`src/rtl/mem_ctrl_pkg.sv`:
```
// mem_ctrl_pkg: shared state, operation and requester encodings for the memory controller blocks
package mem_ctrl_pkg;
   typedef enum logic [1:0] {IDLE, ISSUE, WAIT, ACK} state_t;
   localparam logic OP_READ = 1'b0;
   localparam logic OP_WRITE = 1'b1;
   localparam logic REQ_A = 1'b0;
   localparam logic REQ_B = 1'b1;
endpackage

```
`src/rtl/rr_arbiter2.sv`:
```
// rr_arbiter2: combinational two-way round-robin grant with next-pointer computation
module rr_arbiter2
   import mem_ctrl_pkg::*;
(
   input  logic       req_a,
   input  logic       req_b,
   input  logic       ptr,
   output logic [1:0] grant,
   output logic       ptr_next
);
   assign grant[0] = req_a & (~req_b | (ptr == REQ_A));
   assign grant[1] = req_b & (~req_a | (ptr == REQ_B));
   // the loser of each grant gets priority next time
   assign ptr_next = grant[0] ? REQ_B : grant[1] ? REQ_A : ptr;
endmodule

```
`src/rtl/mem_access_arbiter.sv`:
```
// mem_access_arbiter: round-robin arbiter and single-transaction sequencer for the 8x8 memory
module mem_access_arbiter
   import mem_ctrl_pkg::*;
#(
   parameter int DATA_W = 8,
   parameter int ADDR_W = 3,
   parameter int READ_LAT = 1
) (
   input  logic              i_clock,
   input  logic              i_reset,
   input  logic              i_reqA,
   input  logic              i_reqB,
   input  logic              i_weA,
   input  logic              i_weB,
   input  logic [ADDR_W-1:0] i_addrA,
   input  logic [ADDR_W-1:0] i_addrB,
   input  logic [DATA_W-1:0] i_wdataA,
   input  logic [DATA_W-1:0] i_wdataB,
   output logic              o_ackA,
   output logic              o_ackB,
   output logic [DATA_W-1:0] o_rdata,
   output logic              o_busy,
   output logic              o_memSelect,
   output logic              o_memOperation,
   output logic [ADDR_W-1:0] o_memAddr,
   output logic [DATA_W-1:0] o_memWdata,
   input  logic [DATA_W-1:0] i_memRdata
);
   localparam int CNT_W = 3;
   state_t state, state_next;
   logic ptr, ptr_next, winner;
   logic [1:0] grant;
   logic [CNT_W-1:0] cnt;
   logic last_wait;
   rr_arbiter2 u_arb (
      .req_a(i_reqA),
      .req_b(i_reqB),
      .ptr(ptr),
      .grant(grant),
      .ptr_next(ptr_next)
   );
   assign last_wait = (state == WAIT) && (cnt == CNT_W'(1));
   always_comb begin
      state_next = state == IDLE  ? (|grant ? ISSUE : IDLE) :
                   state == ISSUE ? (o_memOperation == OP_WRITE ? ACK : WAIT) :
                   state == WAIT  ? (last_wait ? ACK : WAIT) : IDLE;
   end
   // the memory strobes double as the latched transaction registers
   always_ff @(posedge i_clock or posedge i_reset) begin
      if (i_reset) begin
         state <= IDLE;
         ptr <= REQ_A;
         winner <= REQ_A;
         cnt <= '0;
         o_rdata <= '0;
         o_memSelect <= 1'b0;
         o_memOperation <= OP_READ;
         o_memAddr <= '0;
         o_memWdata <= '0;
      end else begin
         state <= state_next;
         o_memSelect <= state_next == ISSUE;
         if (state == IDLE && |grant) begin
            ptr <= ptr_next;
            winner <= grant[1] ? REQ_B : REQ_A;
            o_memOperation <= grant[1] ? i_weB : i_weA;
            o_memAddr <= grant[1] ? i_addrB : i_addrA;
            o_memWdata <= grant[1] ? i_wdataB : i_wdataA;
         end
         if (state == ISSUE) cnt <= CNT_W'(READ_LAT);
         else if (state == WAIT) cnt <= cnt - CNT_W'(1);
         if (last_wait) o_rdata <= i_memRdata;
      end
   end
   assign o_busy = state != IDLE;
   assign o_ackA = (state == ACK) && (winner == REQ_A);
   assign o_ackB = (state == ACK) && (winner == REQ_B);
endmodule
```
`config.mk`:
```
export PLATFORM = ihp-sg13g2
export DESIGN_NAME = mem_access_arbiter
export DESIGN_NICKNAME = d
export VERILOG_FILES = /design/src/rtl/mem_ctrl_pkg.sv /design/src/rtl/rr_arbiter2.sv /design/src/rtl/mem_access_arbiter.sv
export SDC_FILE = /design/constraint.sdc
export NUM_CORES = 1
export LEC_CHECK = 0
export BUFFER_PORTS_ARGS = -buffer_cell sg13g2_buf_4
export CELL_PAD_IN_SITES_DETAIL_PLACEMENT = 0
export CELL_PAD_IN_SITES_GLOBAL_PLACEMENT = 1
export CORE_MARGIN = 22
export CORE_UTILIZATION = 39
export DETAILED_ROUTE_END_ITERATION = 7
export GPL_TIMING_DRIVEN = 0
export PLACE_DENSITY = 0.8
export SLEW_MARGIN = 20
export SYNTH_ARGS = -nofsm -noshare
export SYNTH_HDL_FRONTEND = slang
export SYNTH_HIERARCHICAL = 1
export SYNTH_SLANG_ARGS = --single-unit
export TNS_END_PERCENT = 10
```
`constraint.sdc`:
```
create_clock -name i_clock -period 1.55 [get_ports i_clock]
set_clock_uncertainty 0.2 [all_clocks]
set_input_delay 0.2325 -clock i_clock [delete_from_list [all_inputs] [get_ports i_clock]]
set_output_delay 0.2325 -clock i_clock [all_outputs]
set_load 0.03 [all_outputs]
```
Word-level counts from Yosys, hierarchy flattened
Cells that the tools add are included.
{"block": "word_totals", "ff_bits": 28, "out_inout_bits": 24, "input_bits": 36, "word_cells": 47}
{"block": "classes", "bitwise": 8, "eq_ne": 5, "n_addsub": 1, "reduce_logical": 10, "muxes": 14}
{"op": "3-bit two-way mux", "count": 3}
{"op": "8-bit two-way mux", "count": 1}
{"op": "1-bit two-way mux", "count": 7}
{"op": "2-bit two-way mux", "count": 3}
{"op": "2-bit nonzero test", "count": 3}
{"op": "2-bit by 1-bit equality test with 1-bit output (second input constant)", "count": 2}
{"op": "2-bit equality test (second input constant)", "count": 2}
{"op": "1-bit logical AND", "count": 4}
{"op": "1-bit inverter", "count": 4}
{"op": "3-bit by 1-bit equality test with 1-bit output (second input constant)", "count": 1}
{"op": "3-bit by 1-bit subtractor with 3-bit output (second input constant)", "count": 1}
{"op": "1-bit AND", "count": 2}
{"op": "2-bit logical NOT", "count": 1}
{"op": "1-bit bitwise OR", "count": 2}
{"op": "2-bit AND reduction", "count": 1}
{"op": "2-bit OR reduction", "count": 1}

Depth between registers and ports, before layout
Gate-level depths: netlist of run 1.
{"block": "depth", "ltp_word": 7, "ltp_mapped": 6, "ltp_nobuf": 5}

Cells and area by module
Netlist of run 1, hierarchy kept.
{"mod": "mem_access_arbiter", "instances": 1, "seq_area_each_um2": 1371.7, "area_per_inst_um2": 2362.3, "cells_per_inst": 97}
{"mod": "rr_arbiter2", "instances": 1, "seq_area_each_um2": 0.0, "area_per_inst_um2": 47.2, "cells_per_inst": 6}

Least setup slack after synthesis of run 1
No wires, ideal clock.
{"block": "synth_timing", "path_kind": "input to register", "startpoint": "in i_reqA", "endpoint": "reg o_memAddr[1]", "t_arrival_ps": 936, "path_stages": 5, "path_buffers": 1, "setup_ps": 123, "t_required_ps": 1227, "setup_slack_ps": 290, "cell_sequence": "nand2b_1 and2_1 buf_1 mux2_1 mux2_2"}
{"block": "synth_between", "elab_chain_len": 5, "word_cells_on_any_way": 7, "classes_between": "mux (1); bitwise (4); reduce/logical (2)"}
{"element": "start, declared", "line": "mem_access_arbiter.sv:11", "text": "input logic i_reqA,"}
{"element": "1-bit inverter (*)", "line": "rr_arbiter2.sv:12", "text": "assign grant[1] = req_b & (~req_a | (ptr == REQ_B));"}
{"element": "1-bit bitwise OR (*)", "line": "rr_arbiter2.sv:12"}
{"element": "1-bit AND (*)", "line": "rr_arbiter2.sv:12"}
{"element": "via grant[1]", "line": "mem_access_arbiter.sv:32", "text": "logic [1:0] grant;"}
{"element": "2-bit OR reduction", "line": "mem_access_arbiter.sv:63", "text": "if (state == IDLE && |grant) begin"}
{"element": "1-bit logical AND", "line": "mem_access_arbiter.sv:63"}
{"element": "end signal, assigned", "line": "mem_access_arbiter.sv:67", "text": "o_memAddr <= grant[1] ? i_addrB : i_addrA;"}
{"element": "end, declared", "line": "mem_access_arbiter.sv:25", "text": "output logic [ADDR_W-1:0] o_memAddr,"}
The timed path passes the listed nets; every way through them passes the cells marked *.
A chain may end at the register's enable or synchronous reset.

Final worst setup path of run 1
{"block": "layout_timing", "startpoint": "reg state[0]", "endpoint": "reg o_memWdata[0]"}
{"block": "layout_between", "elab_chain_len": 2}
{"element": "start, declared", "line": "mem_access_arbiter.sv:30", "text": "state_t state, state_next;"}
{"element": "start signal, assigned", "line": "mem_access_arbiter.sv:61", "text": "state <= state_next;"}
{"element": "2-bit logical NOT", "line": "mem_access_arbiter.sv:63"}
{"element": "1-bit logical AND", "line": "mem_access_arbiter.sv:63"}
{"element": "end signal, assigned", "line": "mem_access_arbiter.sv:68", "text": "o_memWdata <= grant[1] ? i_wdataB : i_wdataA;"}
{"element": "end, declared", "line": "mem_access_arbiter.sv:26", "text": "output logic [DATA_W-1:0] o_memWdata,"}
Every way passes these cells.

==> results.sh, run 1 <==
export IMPL_cts_clk_slew_worst_paths_ns=0.05
export IMPL_clk_latency_ns=0.20
export IMPL_regArea_sq_um=1372
export IMPL_worst_setup_path_start_kind="register"
export IMPL_drtIter0Drc=33
export IMPL_synthToLayoutAreaGrowth_pct=41.72
export IMPL_grt_pass1_vias=1106
export IMPL_fillers=318
export IMPL_num_vias=931
export IMPL_critical_path_cell_chain="buf_16 -> buf_1 -> or2_1 -> buf_4 -> a21oi_2 -> buf_8 -> buf_2 -> mux2_1"
export IMPL_port_buffers=59
export IMPL_multi_input_area_sq_um=894.5
export IMPL_core_sq_um=5915
export IMPL_comb_power_share=0.424
export IMPL_power_density_nw_per_um2=957.7
export IMPL_post_place_ws_ns=-0.1296
export IMPL_pin_count=60
export IMPL_rsz0062_at_grt="false"
export IMPL_initial_utilization=0.4074
export IMPL_nets=215
export IMPL_avgViaCountPerCell=5.260
export IMPL_synth_seq_area_share=0.5693
export IMPL_drive_above_1_share=0.4407
export IMPL_placed_cells=171
export IMPL_setup_viol=0
export IMPL_layout_min_cycle_time_ns=1.464
export IMPL_final_cells=177
export IMPL_irDropWorstVdd_mv=6.475
export IMPL_drt_pass1_iterations=4
export IMPL_htree_levels=2
export IMPL_fanout_violations=0
export IMPL_numCtsBuffers=5
export IMPL_tightest_slew_ns=0.2331
export IMPL_crit_buf_inv=5
export IMPL_drv_cap=0
export IMPL_switching_share=0.2748
export IMPL_grt_usage=0.04802
export IMPL_fin_ws_ns=0.08627
export IMPL_seq_power_share=0.497
export IMPL_dp_hpwl_um=4204
export IMPL_grt_pass1_wl_um=7747
export IMPL_metal2Wirelength_um=2427
export IMPL_crit_arrival_ns=1.34
export IMPL_hold_buffers=0
export IMPL_crit_fanout=8
export IMPL_syn_inst=103
export IMPL_slew_violations=0
export IMPL_grt_remaining_overflow=0
export IMPL_cts_num_sinks=28
export IMPL_fp_dieH_um=122.6
export IMPL_yosys_register_bits=28
export IMPL_status="finished, final reports clean"
export IMPL_cts_tree="done"
export IMPL_n_antenna_cell=0
export IMPL_hold_viol=0
export IMPL_ant_nets=0
export IMPL_grt_max_degree=9
export IMPL_synthesis_nets=139
export IMPL_power_leakage_uw=0.1838
export IMPL_drc=0
export IMPL_routed_wl_metal4_um=6
export IMPL_synth_distinct_cells=24
export IMPL_worstPathRequired_ns=1.43
export IMPL_hold_path_class="primary input to register"
export IMPL_grt_antenna_before_repair=0
export IMPL_gp_congestion=0.5701
export IMPL_num_rows=20
export IMPL_endpoint_kind="register"
export IMPL_p_int_uw=2371
export IMPL_power_switching_uw=898.5
export IMPL_die_area_sq_um=15030
export IMPL_crit_family="buffers and inverters"
export IMPL_clkPwrFrac=0.079
export IMPL_avgSynthCellArea_sq_um=23.39
export IMPL_syn_area_sq_um=2410
export IMPL_p_total_uw=3270
export IMPL_taps=0
export IMPL_wl_per_cell_um=27.92
export IMPL_dieWidth_um=122.6
export IMPL_crit_slowest_cell="dfrbpq_1"
export IMPL_yosysWarnings=4
export IMPL_totalWireLength_um=4942
export IMPL_dr_wl_metal3_um=2509
export IMPL_finalCritPeriodShare=0.9443
export IMPL_cts_root_buf="buf_4"
export IMPL_relSlewSlack=0.9070
export IMPL_clock_fmax_ghz=0.6832
export IMPL_max_stage_delay_ns=0.21
export IMPL_clockBufferDepth=2
export IMPL_final_util=0.5773
export IMPL_crit_type="register to register"
==> state kept, by name, summed over array words and instances (netlist names) <==
| signal | flops |
|---|---|
| o_memWdata | 8 |
| o_rdata | 8 |
| cnt | 3 |
| o_memAddr | 3 |
| state | 2 |
| o_memOperation | 1 |
| o_memSelect | 1 |
| ptr | 1 |
| winner | 1 |
==> power by group through the flow <==
stage	logic [uW]	registers, uW	clock network (uW)
finish	1390	1620	259
global route	1490	1660	294
CTS	1420	1630	267
detailed placement	1410	1640	0
global placement	1370	1630	0
floorplan	632	1850	0
==> cells by family (layout without fill, tap and decap cells) <==
kind of cell / after synthesis / in the layout / synth area share
buffers and inverters: 13 / 87 / 0.05949
AO/OA/AOI/OAI: 11 / 11 / 0.04441
XOR/XNOR: 1 / 1 / 0.006024
AND/OR/NAND/NOR: 17 / 17 / 0.06853
flip-flops: 28 / 28 / 0.5693
multiplexers: 33 / 33 / 0.2523
==> path summary, 6_finish.rpt <==
kind,startpoint,to,slack (ns),cells after the start
setup / recovery,state[0],o_memWdata[0],0.09,8
hold / removal,i_memRdata[4],o_rdata[4],0.03,2
setup reg to reg,state[0],o_memWdata[0],0.09,8
hold reg to reg,winner,winner,0.12,2
max in group asynchronous,i_reset,cnt[2],0.72,4
min in group asynchronous,i_reset,state[0],0.31,4
==> synthesized netlist by cell type <==
cell type / number / area share
buf_4: 1 / 0.0060
mux2_2: 5 / 0.041
mux2_1: 28 / 0.21
or3_2: 1 / 0.0060
a22oi_1: 1 / 0.0045
nand3_1: 1 / 0.0038
o21ai_1: 6 / 0.023
a21oi_2: 1 / 0.0060
nor2_1: 4 / 0.012
inv_1: 8 / 0.018
and2_1: 2 / 0.0075
or2_1: 1 / 0.0038
and3_1: 3 / 0.016
nor2b_1: 2 / 0.0075
buf_1: 1 / 0.0030
nand2b_1: 1 / 0.0038
nor3_1: 1 / 0.0038
buf_2: 1 / 0.0038
xor2_1: 1 / 0.0060
or2_2: 1 / 0.0045
buf_16: 1 / 0.019
dfrbpq_1: 28 / 0.57
a21oi_1: 3 / 0.011
buf_8: 1 / 0.0098
==> layer usage <==
| layer | part of all wire | vias up | GRT usage |
|---|---|---|---|
| Metal4 | 0.0012 | 0 | 0 |
| Metal2 | 0.49 | 400 | 0.1126 |
| Metal5 | 0 | - | 0 |
| Metal1 | - | 529 | - |
| Metal3 | 0.51 | 2 | 0.08285 |
==> metrics by stage <==
| stage | instance area, sq um | hold WS [ns] | setup TNS (ns) |
|---|---|---|---|
| floorplan | 2410 | 0.07889 | 0 |
| global placement | 3266 | 0.09168 | 0 |
| detailed placement | 3331 | 0.1028 | -0.9514 |
| CTS | 3413 | 0.02419 | 0 |
| global route | 3415 | 0.01264 | 0 |
| finish | 3415 | 0.02811 | 0 |
==> final cells by class <==
class | count | share of cell area
inverter | 8 | 0.01275
sequential | 28 | 0.4017
buffer | 5 | 0.02922
timing repair buffer | 69 | 0.2731
multi-input combinational | 62 | 0.2620
clock buffer | 5 | 0.02125
==> repair_timing <==
item | 4_1_cts | 5_1_grt
endpoints found under the setup margin | 8 | 8
gates resized for setup | 1 | 1
setup buffers | 1 | 0
==> cell usage in the layout (no fill, tap or decap), types with 2 or more instances in the layout <==
| cell | instances |
|---|---|
| mux2_1 | 28 |
| and3_1 | 3 |
| o21ai_1 | 6 |
| buf_4 | 65 |
| mux2_2 | 5 |
| a21oi_1 | 3 |
| and2_1 | 2 |
| dfrbpq_1 | 28 |
| buf_2 | 3 |
| nor2b_1 | 2 |
| inv_1 | 8 |
| buf_1 | 9 |
| nor2_1 | 4 |
==> worst register-to-register path: cells and delay by family (launching register included) <==
family	cells	stage delay (ns)
buf+inv	5	0.54
simple gates	1	0.13
compound gates	1	0.10
mux	1	0.18
flops	1	0.21
No activity file was read; power rests on OpenSTA's default activity.
==> run 2: changes to the inputs <==
--- a/config.mk
+++ b/config.mk
@@ -9,10 +9,11 @@
 export CELL_PAD_IN_SITES_DETAIL_PLACEMENT = 0
 export CELL_PAD_IN_SITES_GLOBAL_PLACEMENT = 1
 export CORE_MARGIN = 22
-export CORE_UTILIZATION = 39
+export CORE_UTILIZATION = 40
+export CTS_BUF_LIST = sg13g2_buf_8
 export DETAILED_ROUTE_END_ITERATION = 7
 export GPL_TIMING_DRIVEN = 0
-export PLACE_DENSITY = 0.8
+export PLACE_DENSITY = 0.81
 export SLEW_MARGIN = 20
 export SYNTH_ARGS = -nofsm -noshare
 export SYNTH_HDL_FRONTEND = slang
==> run 2 against run 1 <==
- final area grew 1.3%
- wire length increased by 4.9%
- non-clock buffer count did not move
- core utilization is 1.5 points higher
- sequential power hardly changed
- critical path depth unchanged
- via count rose by 3.3%
- largest power group unchanged
==> results.sh, run 2 (synthesized netlist as in run 1, its figures left out) <==
export IMPL_num_vias=962
export IMPL_gp_congestion=0.5469
export IMPL_dr_wl_metal3_um=2271
export IMPL_drtIter0Drc=49
export IMPL_routed_wl_metal4_um=11
export IMPL_fp_dieH_um=121.6
export IMPL_drive_above_1_share=0.4407
export IMPL_p_int_uw=2495
export IMPL_crit_type="register to register"
export IMPL_hold_viol=0
export IMPL_grt_antenna_before_repair=0
export IMPL_final_cells=177
export IMPL_wl_per_cell_um=29.28
export IMPL_dieWidth_um=121.6
export IMPL_relSlewSlack=0.9050
export IMPL_core_sq_um=5842
export IMPL_n_antenna_cell=0
export IMPL_final_common_cell="buf_4"
export IMPL_grt_max_degree=9
export IMPL_placed_cells=171
export IMPL_layout_min_cycle_time_ns=1.453
export IMPL_drv_cap=0
export IMPL_num_rows=20
export IMPL_crit_arrival_ns=1.28
export IMPL_switching_share=0.2728
export IMPL_seq_power_share=0.478
export IMPL_synthToLayoutAreaGrowth_pct=43.60
export IMPL_finalCritPeriodShare=0.9371
export IMPL_port_buffers=59
export IMPL_comb_power_share=0.406
export IMPL_die_area_sq_um=14790
export IMPL_cts_clk_slew_worst_paths_ns=0.03
export IMPL_reg_top3="o_memWdata: 8 flops, o_rdata: 8 flops"
export IMPL_setup_viol=0
export IMPL_tightest_slew_ns=0.2381
export IMPL_totalWireLength_um=5182
export IMPL_ant_nets=0
export IMPL_drc=0
export IMPL_metal2Wirelength_um=2900
export IMPL_p_total_uw=3431
export IMPL_avgViaCountPerCell=5.435
export IMPL_grt_remaining_overflow=0
export IMPL_cts_root_buf="buf_8"
export IMPL_irDropWorstVdd_mv=7.246
export IMPL_rsz0062_at_grt="false"
export IMPL_grt_pass1_vias=1086
export IMPL_hold_path_class="primary input to register"
export IMPL_clock_fmax_ghz=0.6885
export IMPL_fillers=300
export IMPL_power_density_nw_per_um2=991.5
export IMPL_nets=215
export IMPL_numCtsBuffers=5
export IMPL_clk_latency_ns=0.14
export IMPL_power_switching_uw=936.0
export IMPL_final_cell_mix="60 x buf_4, 28 x mux2_1, 28 x dfrbpq_1"
export IMPL_crit_slowest_cell="dfrbpq_1"
export IMPL_cts_tree="done"
export IMPL_cts_num_sinks=28
export IMPL_slew_violations=0
export IMPL_grt_pass1_wl_um=7819
export IMPL_clkPwrFrac=0.116
export IMPL_fanout_violations=0
export IMPL_max_stage_delay_ns=0.20
export IMPL_design_area_sq_um=3460
export IMPL_placedInstanceArea_sq_um=3331
export IMPL_endpoint_kind="register"
export IMPL_hold_buffers=0
export IMPL_taps=0
export IMPL_worst_setup_path_start_kind="register"
export IMPL_crit_fanout=8
export IMPL_power_leakage_uw=0.1812
export IMPL_initial_utilization=0.4124
export IMPL_status="finished, final reports clean"
export IMPL_grt_usage=0.05070
export IMPL_pin_count=60
export IMPL_dp_hpwl_um=4404
export IMPL_worstPathRequired_ns=1.38
export IMPL_htree_levels=2
export IMPL_drt_pass1_iterations=3
export IMPL_clockBufferDepth=2
export IMPL_critical_path_cell_chain="buf_16 -> buf_1 -> or2_1 -> buf_4 -> a21oi_2 -> buf_8 -> buf_2 -> mux2_1"
run 2: cell count changes in the layout (fill, tap and decap cells not counted):
| cell | change |
|---|---|
| buf_4 | -5 |
| buf_8 | +5 |
run 2: area by class of cell:
cell class	count	area, sq um	share of cell area
inverter	8	43.55	0.01259
sequential	28	1372	0.3964
buffer	5	99.79	0.02884
timing repair buffer	69	932.6	0.2695
clock buffer	5	117.9	0.03408
multi-input combinational	62	894.5	0.2585
run 2: metal layers:
metal   part of all wire  track usage  up-vias
Metal3              0.44      0.07624        6
Metal5                 0            0        -
Metal4            0.0021            0        0
Metal2              0.56       0.1341      428
Metal1                 -            -      528
run 2: worst max-delay path: cells and delay by family, from the launching register on:
kind	cells	cell delay [ns]
DFF	1	0.20
AOI/OAI and AO/OA	1	0.09
buffers and inverters	5	0.53
and+or+nand+nor	1	0.13
muxes	1	0.18
run 2: worst paths after layout:
check | start | endpoint | slack, ns | depth (start not counted)
worst max-delay path | state[0] | o_memWdata[2] | 0.1 | 8
worst min-delay path | i_memRdata[4] | o_rdata[4] | 0.08 | 2
worst max register to register | state[0] | o_memWdata[2] | 0.1 | 8
worst min register to register | winner | winner | 0.10 | 2
max in group asynchronous | i_reset | cnt[2] | 0.65 | 4
min in group asynchronous | i_reset | state[0] | 0.39 | 4
run 2: through the flow:
stage | TNS (ns) | hold WS [ns] | worst slack [ns] | utilization
after floorplan | 0 | 0.07889 | 0.2903 | -
after global placement | 0 | 0.09527 | 0.1320 | 0.5590
after detailed placement | -0.9465 | 0.09746 | -0.1221 | 0.5702
after CTS | 0 | 0.07641 | 0.05307 | 0.5919
after global routing | 0 | 0.07263 | 0.01695 | 0.5922
final | 0 | 0.08085 | 0.09746 | 0.5922
run 2: repair_timing:
action	in CTS	in global routing
setup endpoints to repair	8	3
setup buffers	1	0
resized for setup	1	1
run 2: power by group through the flow:
stage	clock, uW	sequential [uW]	combinational, uW
CTS	408	1640	1410
global route	431	1670	1480
finish	399	1640	1390
floorplan	0	1850	632
detailed placement	0	1650	1400
global placement	0	1630	1360
